==> config.mk <==
export PLATFORM = ihp-sg13g2
export DESIGN_NAME = key_move_ctrl
export DESIGN_NICKNAME = d
export VERILOG_FILES = /design/src/rtl/tetris_input_pkg.sv /design/src/rtl/key_debounce.sv /design/src/rtl/key_move_ctrl.sv
export SDC_FILE = /design/constraint.sdc
export NUM_CORES = 1
export LEC_CHECK = 0
export ABC_AREA = 1
export BUFFER_PORTS_ARGS = -buffer_cell sg13g2_buf_1
export CORE_ASPECT_RATIO = 1.25
export CORE_MARGIN = 20
export CORE_UTILIZATION = 40
export CTS_CLUSTER_DIAMETER = 30
export DETAILED_ROUTE_END_ITERATION = 16
export GPL_TIMING_DRIVEN = 0
export PLACE_DENSITY = 0.63
export SLEW_MARGIN = 20
export SYNTH_ARGS = -nofsm -noshare
export SYNTH_HDL_FRONTEND = slang
export SYNTH_SLANG_ARGS = --single-unit
==> constraint.sdc <==
create_clock -name CLOCK_50 -period 1.9 [get_ports CLOCK_50]
set_input_delay 0.285 -clock CLOCK_50 [delete_from_list [all_inputs] [get_ports CLOCK_50]]
set_output_delay 0.285 -clock CLOCK_50 [all_outputs]
set_load 0.05 [all_outputs]
==> src/rtl/tetris_input_pkg.sv <==
// Shared key indices and repeat-FSM state type for the pushbutton front end.
package tetris_input_pkg;

  localparam int unsigned KEY_ROT   = 0;
  localparam int unsigned KEY_LEFT  = 1;
  localparam int unsigned KEY_RIGHT = 2;
  localparam int unsigned KEY_DOWN  = 3;
  localparam int unsigned NUM_KEYS  = 4;

  typedef enum logic [1:0] {
    ST_IDLE,
    ST_DAS_WAIT,
    ST_REPEAT
  } rep_state_t;

endpackage

==> src/rtl/key_debounce.sv <==
// One pushbutton: 2-flop synchronizer, inversion to active-high, and a
// consecutive-sample debouncer. 'change' strobes in the cycle whose closing
// edge toggles 'held', so held-rise/held-fall strobes are change & ~held / change & held.
module key_debounce #(
  parameter int unsigned DEBOUNCE_CYCLES = 250000
) (
  input  logic CLOCK_50,
  input  logic reset,
  input  logic key_n,
  output logic held,
  output logic change
);

  localparam int unsigned CW = (DEBOUNCE_CYCLES > 0) ? $clog2(DEBOUNCE_CYCLES + 1) : 1;

  logic          sync1;
  logic          sync2;
  logic [CW-1:0] cnt;
  logic          sample;

  assign sample = ~sync2;
  // Counter saturates at DEBOUNCE_CYCLES differing samples; the following edge commits.
  assign change = (cnt == CW'(DEBOUNCE_CYCLES));

  // Synchronize, count consecutive differing samples, toggle the accepted level.
  always_ff @(posedge CLOCK_50) begin
    if (reset) begin
      sync1 <= 1'b1;
      sync2 <= 1'b1;
      cnt   <= '0;
      held  <= 1'b0;
    end else begin
      sync1 <= key_n;
      sync2 <= sync1;
      if (change) begin
        held <= ~held;
        cnt  <= '0;
      end else if (sample != held) begin
        cnt <= cnt + CW'(1);
      end else begin
        cnt <= '0;
      end
    end
  end

endmodule

==> src/rtl/key_move_ctrl.sv <==
// Pushbutton-to-move-request controller: four debounced keys, one-cycle
// registered move pulses. Define KEY_AUTOREPEAT_EN to build the DAS/ARR
// auto-repeat FSMs for left/right/down; without it every key pulses once per press.
module key_move_ctrl
  import tetris_input_pkg::*;
#(
  parameter int unsigned DEBOUNCE_CYCLES = 250000,
  parameter int unsigned DAS_DELAY       = 8000000,
  parameter int unsigned ARR_PERIOD      = 2500000
) (
  input  logic       CLOCK_50,
  input  logic       reset,
  input  logic [3:0] KEY,
  output logic       move_left,
  output logic       move_right,
  output logic       move_down,
  output logic       rotate,
  output logic [3:0] held
);

  if (DEBOUNCE_CYCLES == 0 || DAS_DELAY == 0 || ARR_PERIOD == 0) begin : g_param_check
    $error("key_move_ctrl: DEBOUNCE_CYCLES, DAS_DELAY and ARR_PERIOD must be nonzero");
  end

  logic [NUM_KEYS-1:0] key_chg;
  logic [NUM_KEYS-1:0] key_rise;

  for (genvar i = 0; i < NUM_KEYS; i++) begin : g_key
    key_debounce #(
      .DEBOUNCE_CYCLES(DEBOUNCE_CYCLES)
    ) u_debounce (
      .CLOCK_50(CLOCK_50),
      .reset   (reset),
      .key_n   (KEY[i]),
      .held    (held[i]),
      .change  (key_chg[i])
    );
  end

  assign key_rise = key_chg & ~held;

`ifdef KEY_AUTOREPEAT_EN
  localparam int unsigned RPT_MAX  = (DAS_DELAY > ARR_PERIOD) ? DAS_DELAY : ARR_PERIOD;
  localparam int unsigned RW       = (RPT_MAX > 1) ? $clog2(RPT_MAX) : 1;
  localparam logic [RW-1:0] DAS_LOAD = RW'(DAS_DELAY - 1);
  localparam logic [RW-1:0] ARR_LOAD = RW'(ARR_PERIOD - 1);

  // Repeat channels: 0 = left, 1 = right, 2 = down.
  rep_state_t    state_q [3];
  rep_state_t    state_d [3];
  logic [RW-1:0] cnt_q   [3];
  logic [RW-1:0] cnt_d   [3];
  logic [2:0]    pulse_d;
  logic [2:0]    ch_rise;
  logic [2:0]    ch_fall;
  logic [2:0]    ch_hold;
  logic          lr_conflict;

  assign lr_conflict = held[KEY_LEFT] & held[KEY_RIGHT];
  assign ch_rise = {key_rise[KEY_DOWN], key_rise[KEY_RIGHT], key_rise[KEY_LEFT]};
  assign ch_fall = {key_chg[KEY_DOWN]  & held[KEY_DOWN],
                    key_chg[KEY_RIGHT] & held[KEY_RIGHT],
                    key_chg[KEY_LEFT]  & held[KEY_LEFT]};
  assign ch_hold = {1'b0, lr_conflict, lr_conflict};

  // Next-state and pulse decode; release wins over any due repeat.
  always_comb begin
    for (int unsigned c = 0; c < 3; c++) begin
      state_d[c] = state_q[c];
      cnt_d[c]   = cnt_q[c];
      pulse_d[c] = 1'b0;
      if (ch_fall[c]) begin
        state_d[c] = ST_IDLE;
        cnt_d[c]   = '0;
      end else begin
        case (state_q[c])
          ST_IDLE: begin
            if (ch_rise[c]) begin
              pulse_d[c] = 1'b1;
              state_d[c] = ST_DAS_WAIT;
              cnt_d[c]   = DAS_LOAD;
            end
          end
          ST_DAS_WAIT, ST_REPEAT: begin
            if (!ch_hold[c]) begin
              if (cnt_q[c] == '0) begin
                pulse_d[c] = 1'b1;
                state_d[c] = ST_REPEAT;
                cnt_d[c]   = ARR_LOAD;
              end else begin
                cnt_d[c] = cnt_q[c] - RW'(1);
              end
            end
          end
          default: begin
            state_d[c] = ST_IDLE;
            cnt_d[c]   = '0;
          end
        endcase
      end
    end
  end

  // State/counter registers and registered request pulses.
  always_ff @(posedge CLOCK_50) begin
    if (reset) begin
      for (int unsigned c = 0; c < 3; c++) begin
        state_q[c] <= ST_IDLE;
        cnt_q[c]   <= '0;
      end
      move_left  <= 1'b0;
      move_right <= 1'b0;
      move_down  <= 1'b0;
      rotate     <= 1'b0;
    end else begin
      for (int unsigned c = 0; c < 3; c++) begin
        state_q[c] <= state_d[c];
        cnt_q[c]   <= cnt_d[c];
      end
      move_left  <= pulse_d[0];
      move_right <= pulse_d[1];
      move_down  <= pulse_d[2];
      rotate     <= key_rise[KEY_ROT];
    end
  end
`else
  // Single pulse per debounced press on every key.
  always_ff @(posedge CLOCK_50) begin
    if (reset) begin
      move_left  <= 1'b0;
      move_right <= 1'b0;
      move_down  <= 1'b0;
      rotate     <= 1'b0;
    end else begin
      move_left  <= key_rise[KEY_LEFT];
      move_right <= key_rise[KEY_RIGHT];
      move_down  <= key_rise[KEY_DOWN];
      rotate     <= key_rise[KEY_ROT];
    end
  end
`endif

endmodule

After elaboration in Yosys (flattened, before gate mapping). Cells that the tools add are included.

Memory bits (read-only): 0. Logic and storage cells: 50. Memories kept: 0. Output and inout bits: 8. Flip-flop bits (word level): 88. Bits of input ports: 6. RAM bits: 0. Bits in latches: 0.

Equality and inequality tests: 8. Magnitude comparators: 0. Bitwise gates (word level): 14. Div/mod/pow operators: 0. Multiplexer cells: 0. Shift-type cells: 0. Add/subtract/negate cells: 4. Multipliers: 0. Reduce and logical (&&, ||, !) cells: 4.

Operators with widths (count): 18-bit by 1-bit adder with 18-bit output (second input constant) (4); 18-bit == test (second input constant) (4); 1-bit inverter (12); 3-bit OR reduction (4); 4-bit bitwise AND (1); 1-bit inequality test (4); 4-bit inverter (1).

Logic depth before layout (Yosys ltp). Gate-level depths: netlist (run 1).

Depth after elaboration: 4. Depth in mapped cells: 14. Mapped depth without buffers: 14.

Cells and area by module. A second synthesis (run 1) with hierarchy kept.

Cells, all modules: 465. Area total of the unflattened synthesis: 7402.8 µm².

By module, submodules not included: key_debounce (seq. area each 1028.8 µm², cells an instance 113, times used 4, area each 1778.1 µm²); key_move_ctrl (seq. area each 196.0 µm², cells an instance 13, times used 1, area each 290.3 µm²).

Worst setup path before layout (run 1). OpenSTA, ideal clock, no wires.

Path kind: reg-to-reg. Start: register g_key[3].u_debounce.cnt[0]. End: register g_key[3].u_debounce.cnt[15]. Setup time: 0.119 ns. Stages on the path, launching flop included: 14. Arrival: 1.268 ns. Clock period less this slack: 1.387 ns. Slack: 0.513 ns. Path buffers: 0. Required time: 1.781 ns. Cell sequence: dfrbpq_1 > nand2_2 > nor2b_2 > nand2_2 > nor2b_2 > nand3_1 > nor2b_2 > nand2_2 > nor2b_2 > nand3_1 > nor3_2 > and2_1 > nor2_1 > nor2_2.

Word-level cells in the longest chain between the ends: 2. Elaborated cells on any way between the ends: 3. Classes of those cells: 1 x add/sub; 1 x eq/ne; 1 x reduce/logical.

RTL lines: start, declared (line key_debounce.sv:18) `logic [CW-1:0] cnt;`; start signal, assigned (line key_debounce.sv:39) `cnt <= cnt + CW'(1);`; parallel branches: the longest is 2 deep, another holds 18-bit by 1-bit adder with 18-bit output.

Several ways; the timed one is not identified. A chain may end at the register's enable or synchronous reset.

Worst setup path after layout (run 1).
Start: register g_key[3].u_debounce.cnt[0]. End: register g_key[3].u_debounce.cnt[17].

The elaborated chain is that of the path after synthesis.

==> results of run 1 <==
[power groups by stage]
| stage | Sequential, mW | Combinational, mW | Clock (mW) |
|---|---|---|---|
| final | 2.51 | 0.0446 | 1.84 |
| after global routing | 2.50 | 0.0531 | 1.96 |
| after CTS | 2.51 | 0.0429 | 1.89 |
| after detailed placement | 2.53 | 0.0429 | 0 |
| after global placement | 2.53 | 0.0408 | 0 |
| after floorplan | 2.53 | 0.0330 | 0 |
[cell families after synthesis]
kind of cell,synth area share (%)
simple gates,33.2
flops,58.9
buf+inv,6.35
compound gates,0.992
xor+xnor,0.397
other cells,0.0992
[state kept, by name, indices dropped and copies added, names as in the netlist]
name	cells
g_key.u_debounce.cnt	72
g_key.u_debounce.held	4
g_key.u_debounce.sync1	4
g_key.u_debounce.sync2	4
move_down	1
move_left	1
move_right	1
rotate	1
[layout by cell type, fill, tap and decap left out, types with 13 or more instances in the layout]
| cell type | synthesis | routed |
|---|---|---|
| buf_1 | 9 | 27 |
| nor3_1 | 65 | 65 |
| nand4_1 | 13 | 13 |
| inv_1 | 72 | 80 |
| dfrbpq_1 | 88 | 88 |
| tiehi | 1 | 88 |
| nand2_1 | 31 | 31 |
| nand2_2 | 13 | 13 |
| nand3_1 | 15 | 15 |
| buf_16 | 0 | 16 |
| nor2_1 | 81 | 81 |
[worst paths after layout]
path	start	end	slack (ns)	depth (start not counted)
max	g_key[3].u_debounce.cnt[0]	g_key[3].u_debounce.cnt[17]	0.29	14
min	KEY[0]	g_key[0].u_debounce.sync1	0.14	2
max reg2reg	g_key[3].u_debounce.cnt[0]	g_key[3].u_debounce.cnt[17]	0.29	14
min reg2reg	g_key[0].u_debounce.sync1	g_key[0].u_debounce.sync2	0.26	1
[metal layers]
layer	GRT usage, %	vias up	share of wire (%)
Metal5	0	-	0
Metal1	-	1694	-
Metal2	12.1	1199	59
Metal4	0	0	0.96
Metal3	6.92	26	40
[per-stage QoR]
| stage | instances | power (mW) | cell area, um^2 | utilization (%) |
|---|---|---|---|---|
| floorplan | 539 | 2.56 | 7950 | - |
| global placement | 552 | 2.57 | 8040 | 45.3 |
| detailed placement | 557 | 2.57 | 8080 | 45.5 |
| CTS | 582 | 4.44 | 8870 | 49.9 |
| global route | 582 | 4.52 | 8870 | 49.9 |
| finish | 582 | 4.39 | 8870 | 49.9 |
[cell type report]
cell class	count	area, um^2	share of cell area (%)
clock buffer	17	749	8.45
tie	88	639	7.20
inverter	73	399	4.50
multi-input combinational	281	2530	28.6
clock inverter	8	43.5	0.491
buffer	9	65.3	0.736
sequential	88	4310	48.6
timing repair buffer	18	131	1.47
==> flow_metrics.env, run 1 <==
export IMPL_status="complete, but fails checks"
export IMPL_violations="max-fanout violations"
export IMPL_p_sw_uw=606
export IMPL_relSlewSlack_pct=90.9
export IMPL_wl_metal3_mm=3.75
export IMPL_antenna_found_initial=0
export IMPL_dr_wl_metal4_um=90
export IMPL_setup_violations=0
export IMPL_drc=0
export IMPL_dieHeight_um=191
export IMPL_nWellTaps=0
export IMPL_clk_path_buf_depth=2
export IMPL_crit_family="simple AND/OR/NAND/NOR gates"
export IMPL_skew_ns=0.00505
export IMPL_swShare_pct=13.8
export IMPL_clkTransAtPathRegs_ns=0.03
export IMPL_synth_top_area_share_pct=58.9
export IMPL_first_iter_violations=87
export IMPL_ys_ff_latch=88
export IMPL_drv_fanout=1
export IMPL_initial_core_util_pct=41.2
export IMPL_synth_top_area_cell="dfrbpq_1"
export IMPL_hold_viol_final=0
export IMPL_fillers=1037
export IMPL_tightest_slew_ns=0.228
export IMPL_yosysWarnings=1
export IMPL_synth_most_common_cell="dfrbpq_1"
export IMPL_synth_distinct_cells=21
export IMPL_p_int_mw=3.78
export IMPL_die_x_um=161
export IMPL_ioPinCount=14
export IMPL_critPathLaunchType="register"
export IMPL_final_antenna_net_count=0
export IMPL_fin_ws_ns=0.292
export IMPL_cp_slowest_cell="dfrbpq_1"
export IMPL_avgSynthCellArea_um2=16.2
export IMPL_clkPwrFrac_pct=41.9
export IMPL_synthFlopType="dfrbpq_1"
export IMPL_maxCapViolations=0
export IMPL_grt_pass1_vias=2931
export IMPL_seq_area_frac_synth_pct=58.9
export IMPL_leakage_nw=591
export IMPL_crit_fanout=5
export IMPL_antenna_cells=0
export IMPL_synth_top_cells_by_count="88 x dfrbpq_1, 81 x nor2_1, 72 x inv_1, 65 x nor3_1, 31 x nand2_1"
export IMPL_wire_per_inst_um=16.1
export IMPL_worstPathRequired_ns=2.08
export IMPL_min_path_type="input port to register"
export IMPL_cts_resized=0
export IMPL_critPathArrivalTime_ns=1.78
export IMPL_gp_congestion=0.475
export IMPL_vdd_drop_max_uv=4910
export IMPL_rows=39
export IMPL_yosys_top_cells_area="dfrbpq_1 59%, nor3_1 8.1%, nor2_1 8.0%"
export IMPL_max_freq_mhz=622
export IMPL_rsz0062_at_grt="false"
export IMPL_grt_first_pass_wirelength_mm=16.2
export IMPL_postCtsSetupBuffers=0
export IMPL_maxSlewViolCount=0
export IMPL_clk_latency_ns=0.30
export IMPL_drt_metal2_wl_mm=5.51
export IMPL_htreeDepth=4
export IMPL_dieArea_um2=30800
export IMPL_dp_hpwl_mm=7.17
export IMPL_dp_worst_setup_slack_ns=0.273
export IMPL_clock_sinks=88
export IMPL_syn_cell_area_um2=7320
export IMPL_drive_gt1_share_pct=9.28
export IMPL_critPathBufInv=0
export IMPL_endpoint_kind="register"
export IMPL_synth_cells=452
export IMPL_path_common_cell="nand2_2"
export IMPL_seq_power_share_pct=57.1
export IMPL_via_per_inst=5.02
export IMPL_fin_crit_sh_pct=84.7
export IMPL_crit_path_max_incr_delay_ns=0.20
export IMPL_cts_hold_buffers=0
export IMPL_worstPathCellList="nand2_2, nor2b_2, nand2_2, nor2b_2, nand3_1, nor2b_2, nand2_2, nor2b_2, nand3_1, nor3_2, nand2_2, nand2_2, nand2_2, nor2_1"
export IMPL_routed_wl_mm=9.36
export IMPL_drt_first_pass_iters=4
export IMPL_final_nets=582
export IMPL_critical_path_class="register to register"
export IMPL_p_comb_share_pct=1.0
export IMPL_port_buffers=13
export IMPL_grt_total_usage_pct=4.60
export IMPL_area_growth_pct=21.3
export IMPL_min_period_ns=1.61
export IMPL_power_density_nw_per_um2=495
export IMPL_globalRouteOverflowTotal=0
export IMPL_core_um2=17800
export IMPL_root_buffer="buf_8"
export IMPL_grt_max_degree=17
export IMPL_tritoncts="done"
export IMPL_cts_made_buffers=17
export IMPL_holdWs_ns=0.141
export IMPL_vias=2919
export IMPL_setup_tns_ns=0
(Power assumes the default switching activity.)
==> inputs of run 2 (changes only) <==
clock period = 1.62 ns   (was 1.9 ns; I/O delays follow)
==> run 2 against run 1 <==
The run still ends with max-fanout violations unresolved. Final cell count rose by 6.4%. Routed wire length rose by 7.6%. Global-route usage barely moved. Sequential power rose by 17%. Die area did not move. Maximum frequency rose by 0.15%. Hold slack got worse by 0.042 ns.
==> flow_metrics.env, run 2 (synthesis results as in run 1) <==
export IMPL_hold_depth=2
export IMPL_port_buffers=13
export IMPL_setup_violations=0
export IMPL_clkTransAtPathRegs_ns=0.03
export IMPL_maxSlewViolCount=0
export IMPL_ioPinCount=14
export IMPL_vdd_drop_max_uv=4600
export IMPL_endpoint_kind="register"
export IMPL_r2r_cells=14
export IMPL_worstHoldStart="KEY[0]"
export IMPL_wl_metal3_mm=3.86
export IMPL_reg2reg_slack_ns=0.01
export IMPL_dieArea_um2=30800
export IMPL_rr_startpoint="g_key[2].u_debounce.cnt[2]"
export IMPL_cp_slowest_cell="dfrbpq_2"
export IMPL_path_common_cell="nor2_2"
export IMPL_max_freq_mhz=623
export IMPL_root_buffer="buf_8"
export IMPL_area_growth_pct=25.8
export IMPL_setup_tns_ns=0
export IMPL_wire_per_inst_um=16.3
export IMPL_grt_max_degree=17
export IMPL_dr_wl_metal4_um=114
export IMPL_crit_fanout=4
export IMPL_worstPathRequired_ns=1.79
export IMPL_die_x_um=161
export IMPL_nWellTaps=0
export IMPL_htreeDepth=4
export IMPL_status="complete, but fails checks"
export IMPL_critPathLaunchType="register"
export IMPL_grt_first_pass_wirelength_mm=16.3
export IMPL_skew_ns=0.00539
export IMPL_final_antenna_net_count=0
export IMPL_top_register="g_key.u_debounce.cnt"
export IMPL_violations="max-fanout violations"
export IMPL_drive_gt1_share_pct=11.6
export IMPL_clk_path_buf_depth=2
export IMPL_final_nets=619
export IMPL_clock_sinks=88
export IMPL_holdWs_ns=0.0985
export IMPL_tritoncts="done"
export IMPL_critical_path_class="register to register"
export IMPL_initial_core_util_pct=41.2
export IMPL_vias=3030
export IMPL_largest_reg_flops=72
export IMPL_first_iter_violations=106
export IMPL_min_path_type="input port to register"
export IMPL_min_period_ns=1.61
export IMPL_grt_pass1_vias=2937
export IMPL_tightest_slew_ns=0.227
export IMPL_grt_total_usage_pct=4.61
export IMPL_rows=39
export IMPL_rsz0062_at_grt="true"
export IMPL_leakage_nw=569
export IMPL_maxCapViolations=0
export IMPL_drt_metal2_wl_mm=6.10
export IMPL_globalRouteOverflowTotal=0
export IMPL_via_per_inst=4.89
export IMPL_final_cell_mix="88 x tiehi, 84 x dfrbpq_1, 80 x inv_1, 76 x nor2_1"
export IMPL_rr_endpoint="g_key[2].u_debounce.cnt[15]"
export IMPL_clk_latency_ns=0.30
export IMPL_fillers=1048
export IMPL_cts_made_buffers=17
export IMPL_final_common_cell="tiehi"
export IMPL_antenna_found_initial=0
export IMPL_dp_hpwl_mm=7.17
export IMPL_dieHeight_um=191
export IMPL_relSlewSlack_pct=91.0
export IMPL_min_to="g_key[0].u_debounce.sync1"
export IMPL_drt_first_pass_iters=5
export IMPL_power_density_nw_per_um2=560
export IMPL_worstPathCellList="nor2b_2, nand2_2, nor2_2, nand3_1, nor2_2, nand2_2, nor2_2, nand3_1, buf_1, nor2_2, nand2_2, nor2b_2, nor2_2, nor2_2"
export IMPL_drc=0
export IMPL_gp_congestion=0.475
export IMPL_fin_crit_sh_pct=99.1
export IMPL_antenna_cells=0
export IMPL_critPathArrivalTime_ns=1.78
export IMPL_crit_path_max_incr_delay_ns=0.20
export IMPL_hold_viol_final=0
export IMPL_routed_wl_mm=10.1
export IMPL_drv_fanout=1
export IMPL_cts_hold_buffers=0
export IMPL_core_um2=17800
==> run 2: repair_timing <==
action                     in CTS  in global routing
pin swaps                       3                 26
gates resized for setup         0                 17
hold endpoints to repair        0                  0
setup endpoints to repair       4                 25
cloned                          0                  0
setup buffers                   3                 34
==> run 2: worst max-delay path: cells and delay by family, from the launching register on <==
| family | cells | cell delay [ns] |
|---|---|---|
| simple gates | 13 | 1.17 |
| buf+inv | 1 | 0.11 |
| flops | 1 | 0.20 |
==> run 2: final cells by class <==
| class | count | area (um^2) | area share (%) |
|---|---|---|---|
| inverter | 73 | 399 | 4.34 |
| buffer | 9 | 65.3 | 0.710 |
| multi-input combinational | 281 | 2590 | 28.1 |
| clock inverter | 8 | 43.5 | 0.473 |
| tie | 88 | 639 | 6.94 |
| clock buffer | 17 | 749 | 8.14 |
| timing repair buffer | 55 | 403 | 4.38 |
| sequential | 88 | 4320 | 46.9 |
==> run 2: worst max path at each step <==
| stage | from | endpoint | slack [ns] | depth (start not counted) |
|---|---|---|---|---|
| 6_report | g_key[2].u_debounce.cnt[2] | g_key[2].u_debounce.cnt[15] | 0.01 | 14 |
| 5_1_grt | g_key[2].u_debounce.cnt[0] | g_key[2].u_debounce.cnt[15] | -0.12 | 15 |
| 4_1_cts | g_key[0].u_debounce.cnt[0] | g_key[0].u_debounce.cnt[17] | 0.002 | 9 |
| 3_5_place_dp | g_key[0].u_debounce.cnt[0] | g_key[0].u_debounce.cnt[17] | -0.007 | 9 |
| 3_3_place_gp | g_key[1].u_debounce.cnt[0] | g_key[1].u_debounce.cnt[17] | 0.05 | 9 |
| 2_1_floorplan | g_key[3].u_debounce.cnt[0] | g_key[3].u_debounce.cnt[15] | 0.23 | 13 |
==> run 2: metrics by stage <==
| step | setup slack, ns | power [mW] | instance area, um^2 | instances | utilization [%] |
|---|---|---|---|---|---|
| floorplan | 0.233 | 3.00 | 7950 | 539 | - |
| global placement | 0.0484 | 3.01 | 8040 | 552 | 45.3 |
| detailed placement | -0.00719 | 3.02 | 8080 | 557 | 45.5 |
| CTS | 0.00189 | 5.21 | 8890 | 585 | 50.1 |
| global route | -0.119 | 5.30 | 9200 | 619 | 51.8 |
| finish | 0.0140 | 5.15 | 9200 | 619 | 51.8 |
==> run 2: power breakdown <==
group	switching (mW)	total [mW]	internal, mW
Sequential	0.00316	2.94	2.94
Clock	0.668	2.16	1.49
Combinational	0.0419	0.0534	0.0115
==> run 2: metal layers <==
metal	track usage (%)	up-vias	share of wire [%]
Metal1	-	1771	-
Metal2	12.1	1227	61
Metal5	0	-	0.020
Metal3	6.93	30	38
Metal4	0	2	1.1
==> inputs of run 3 (changes only) <==
CORE_MARGIN = default   (was 20)
CTS_BUF_LIST = sg13g2_buf_16   (was default)
==> run 3 against run 2 <==
The run ends with max-fanout violations, negative setup slack unresolved. Core utilization is 1.2 points higher. Hold slack improved by 0.083 ns. Global-route usage is 0.36 points higher. Die area down 5.6%. Non-clock buffer count rose by 23. Sequential share of layout area decreased by 0.95 points. Power up 0.81%. First-iteration DRC count rose by 61%. Worst setup slack got worse by 0.032 ns. Largest power group unchanged.
==> flow_metrics.env, run 3 (synthesis results as in run 1) <==
export IMPL_area_growth_pct=28.7
export IMPL_post_route_util_pct=53.0
export IMPL_grt_max_degree=17
export IMPL_dp_cells=557
export IMPL_skew_ns=0.00470
export IMPL_top_register="g_key.u_debounce.cnt"
export IMPL_dieHeight_um=186
export IMPL_regArea_um2=4330
export IMPL_min_to="g_key[0].u_debounce.sync1"
export IMPL_clkTransAtPathRegs_ns=0.02
export IMPL_worstPathRequired_ns=1.71
export IMPL_maxCapViolations=0
export IMPL_dp_hpwl_mm=7.10
export IMPL_power_mw=5.19
export IMPL_rr_endpoint="g_key[1].u_debounce.cnt[17]"
export IMPL_endpoint_kind="register"
export IMPL_vdd_drop_max_uv=6460
export IMPL_drive_gt1_share_pct=12.8
export IMPL_maxSlewViolCount=0
export IMPL_cp_slowest_cell="dfrbpq_2"
export IMPL_rr_startpoint="g_key[1].u_debounce.cnt[0]"
export IMPL_port_buffers=13
export IMPL_cts_hold_buffers=0
export IMPL_nWellTaps=0
export IMPL_initial_core_util_pct=41.2
export IMPL_final_cell_mix="88 x tiehi, 85 x buf_1, 78 x inv_1, 78 x dfrbpq_1, 74 x nor2_1"
export IMPL_vias=3169
export IMPL_tightest_slew_ns=0.244
export IMPL_final_nets=642
export IMPL_grt_first_pass_wirelength_mm=16.6
export IMPL_relSlewSlack_pct=90.3
export IMPL_status="complete, but fails checks"
export IMPL_critical_path_class="register to register"
export IMPL_clk_latency_ns=0.21
export IMPL_grt_total_usage_pct=4.97
export IMPL_drc=0
export IMPL_drv_fanout=1
export IMPL_wire_per_inst_um=16.0
export IMPL_grt_pass1_vias=2940
export IMPL_dieArea_um2=29000
export IMPL_cts_made_buffers=17
export IMPL_root_buffer="buf_16"
export IMPL_crit_path_max_incr_delay_ns=0.19
export IMPL_tritoncts="done"
export IMPL_setup_tns_ns=-0.0177
export IMPL_leakage_nw=564
export IMPL_htreeDepth=4
export IMPL_core_um2=17800
export IMPL_dp_worst_setup_slack_ns=-0.00950
export IMPL_via_per_inst=4.94
export IMPL_hold_depth=2
export IMPL_reg2reg_slack_ns=-0.02
export IMPL_first_iter_violations=171
export IMPL_multi_input_area_um2=2600
export IMPL_final_antenna_net_count=0
export IMPL_crit_cells=10
export IMPL_fin_ws_ns=-0.0177
export IMPL_critPathArrivalTime_ns=1.73
export IMPL_worstHoldStart="KEY[0]"
export IMPL_drt_first_pass_iters=4
export IMPL_violations="max-fanout violations, negative setup slack"
export IMPL_fin_crit_sh_pct=101
export IMPL_routed_wl_mm=10.3
export IMPL_antenna_found_initial=0
export IMPL_setup_violations=1
export IMPL_ioPinCount=14
export IMPL_gp_congestion=0.462
export IMPL_globalRouteOverflowTotal=0
export IMPL_rows=39
export IMPL_critPathBufInv=1
export IMPL_crit_family="simple AND/OR/NAND/NOR gates"
export IMPL_antenna_cells=0
export IMPL_r2r_cells=10
export IMPL_crit_fanout=5
export IMPL_final_common_cell="tiehi"
export IMPL_rsz0062_at_grt="true"
export IMPL_worstPathCellList="nand2_2, nor3_2, nand4_1, nor3_2, nand4_1, buf_2, nor3_2, nand3_1, nand2_1, nor2b_2"
export IMPL_die_x_um=156
export IMPL_clock_sinks=88
export IMPL_critPathLaunchType="register"
export IMPL_final_cells=642
export IMPL_min_period_ns=1.64
export IMPL_path_common_cell="nor3_2"
export IMPL_min_path_type="input port to register"
export IMPL_hold_viol_final=0
export IMPL_largest_reg_flops=72
export IMPL_power_density_nw_per_um2=551
export IMPL_max_freq_mhz=611
export IMPL_fillers=1011
export IMPL_clk_path_buf_depth=2
==> run 3: changes by cell type in the layout (fill, tap and decap cells not counted), sizes merged <==
cell,previous run,this run
buf,81,104
==> run 3: power breakdown <==
| group | total (mW) | switching (mW) | internal (mW) |
|---|---|---|---|
| Sequential | 2.94 | 0.00320 | 2.94 |
| Combinational | 0.0536 | 0.0421 | 0.0114 |
| Clock | 2.20 | 0.669 | 1.53 |
| Total | 5.19 | 0.714 | 4.48 |
==> run 3: what timing repair did <==
action,4_1_cts,5_1_grt
setup endpoints to repair,3,17
resized for setup,0,27
setup buffers,2,58
pin swaps,3,30
==> run 3: area by class of cell <==
class | count | area share (%)
Clock buffer | 17 | 8.19
Tie cell | 88 | 6.78
Timing Repair Buffer | 78 | 6.05
Inverter | 73 | 4.28
Multi-Input combinational cell | 281 | 27.6
Buffer | 9 | 0.694
Clock inverter | 8 | 0.462
Sequential cell | 88 | 46.0
==> run 3: worst reg2reg max path, stage delays in order (launching register included) <==
cell and delay (ns):
dfrbpq_2 0.19, nand2_2 0.07, nor3_2 0.14, nand4_1 0.18, nor3_2 0.19, nand4_1 0.16
buf_2 0.12, nor3_2 0.17, nand3_1 0.15, nand2_1 0.05, nor2b_2 0.09
==> run 3: worst max path at each step <==
stage          slack [ns]                           to                  startpoint
2_1_floorplan        0.23  g_key[3].u_debounce.cnt[15]  g_key[3].u_debounce.cnt[0]
3_3_place_gp         0.05  g_key[0].u_debounce.cnt[17]  g_key[0].u_debounce.cnt[0]
3_5_place_dp        -0.01  g_key[0].u_debounce.cnt[15]  g_key[0].u_debounce.cnt[0]
4_1_cts            -0.009  g_key[0].u_debounce.cnt[15]  g_key[0].u_debounce.cnt[0]
5_1_grt             -0.21  g_key[1].u_debounce.cnt[17]  g_key[1].u_debounce.cnt[0]
6_report            -0.02  g_key[1].u_debounce.cnt[17]  g_key[1].u_debounce.cnt[0]
==> run 3: stage by stage <==
stage / hold WS (ns) / area (um^2)
6_report: 0.182 / 9420
5_1_grt: 0.168 / 9420
4_1_cts: 0.166 / 8910
3_5_place_dp: 0.258 / 8080
3_3_place_gp: 0.257 / 8040
2_1_floorplan: 0.253 / 7950
==> run 3: per-layer routing <==
layer   wire length, um  part of all wire, %  GRT usage, %
Metal2             6260                   61          13.7
Metal3             3900                   38          6.95
Metal5                0                    0             0
Metal4              144                  1.4             0
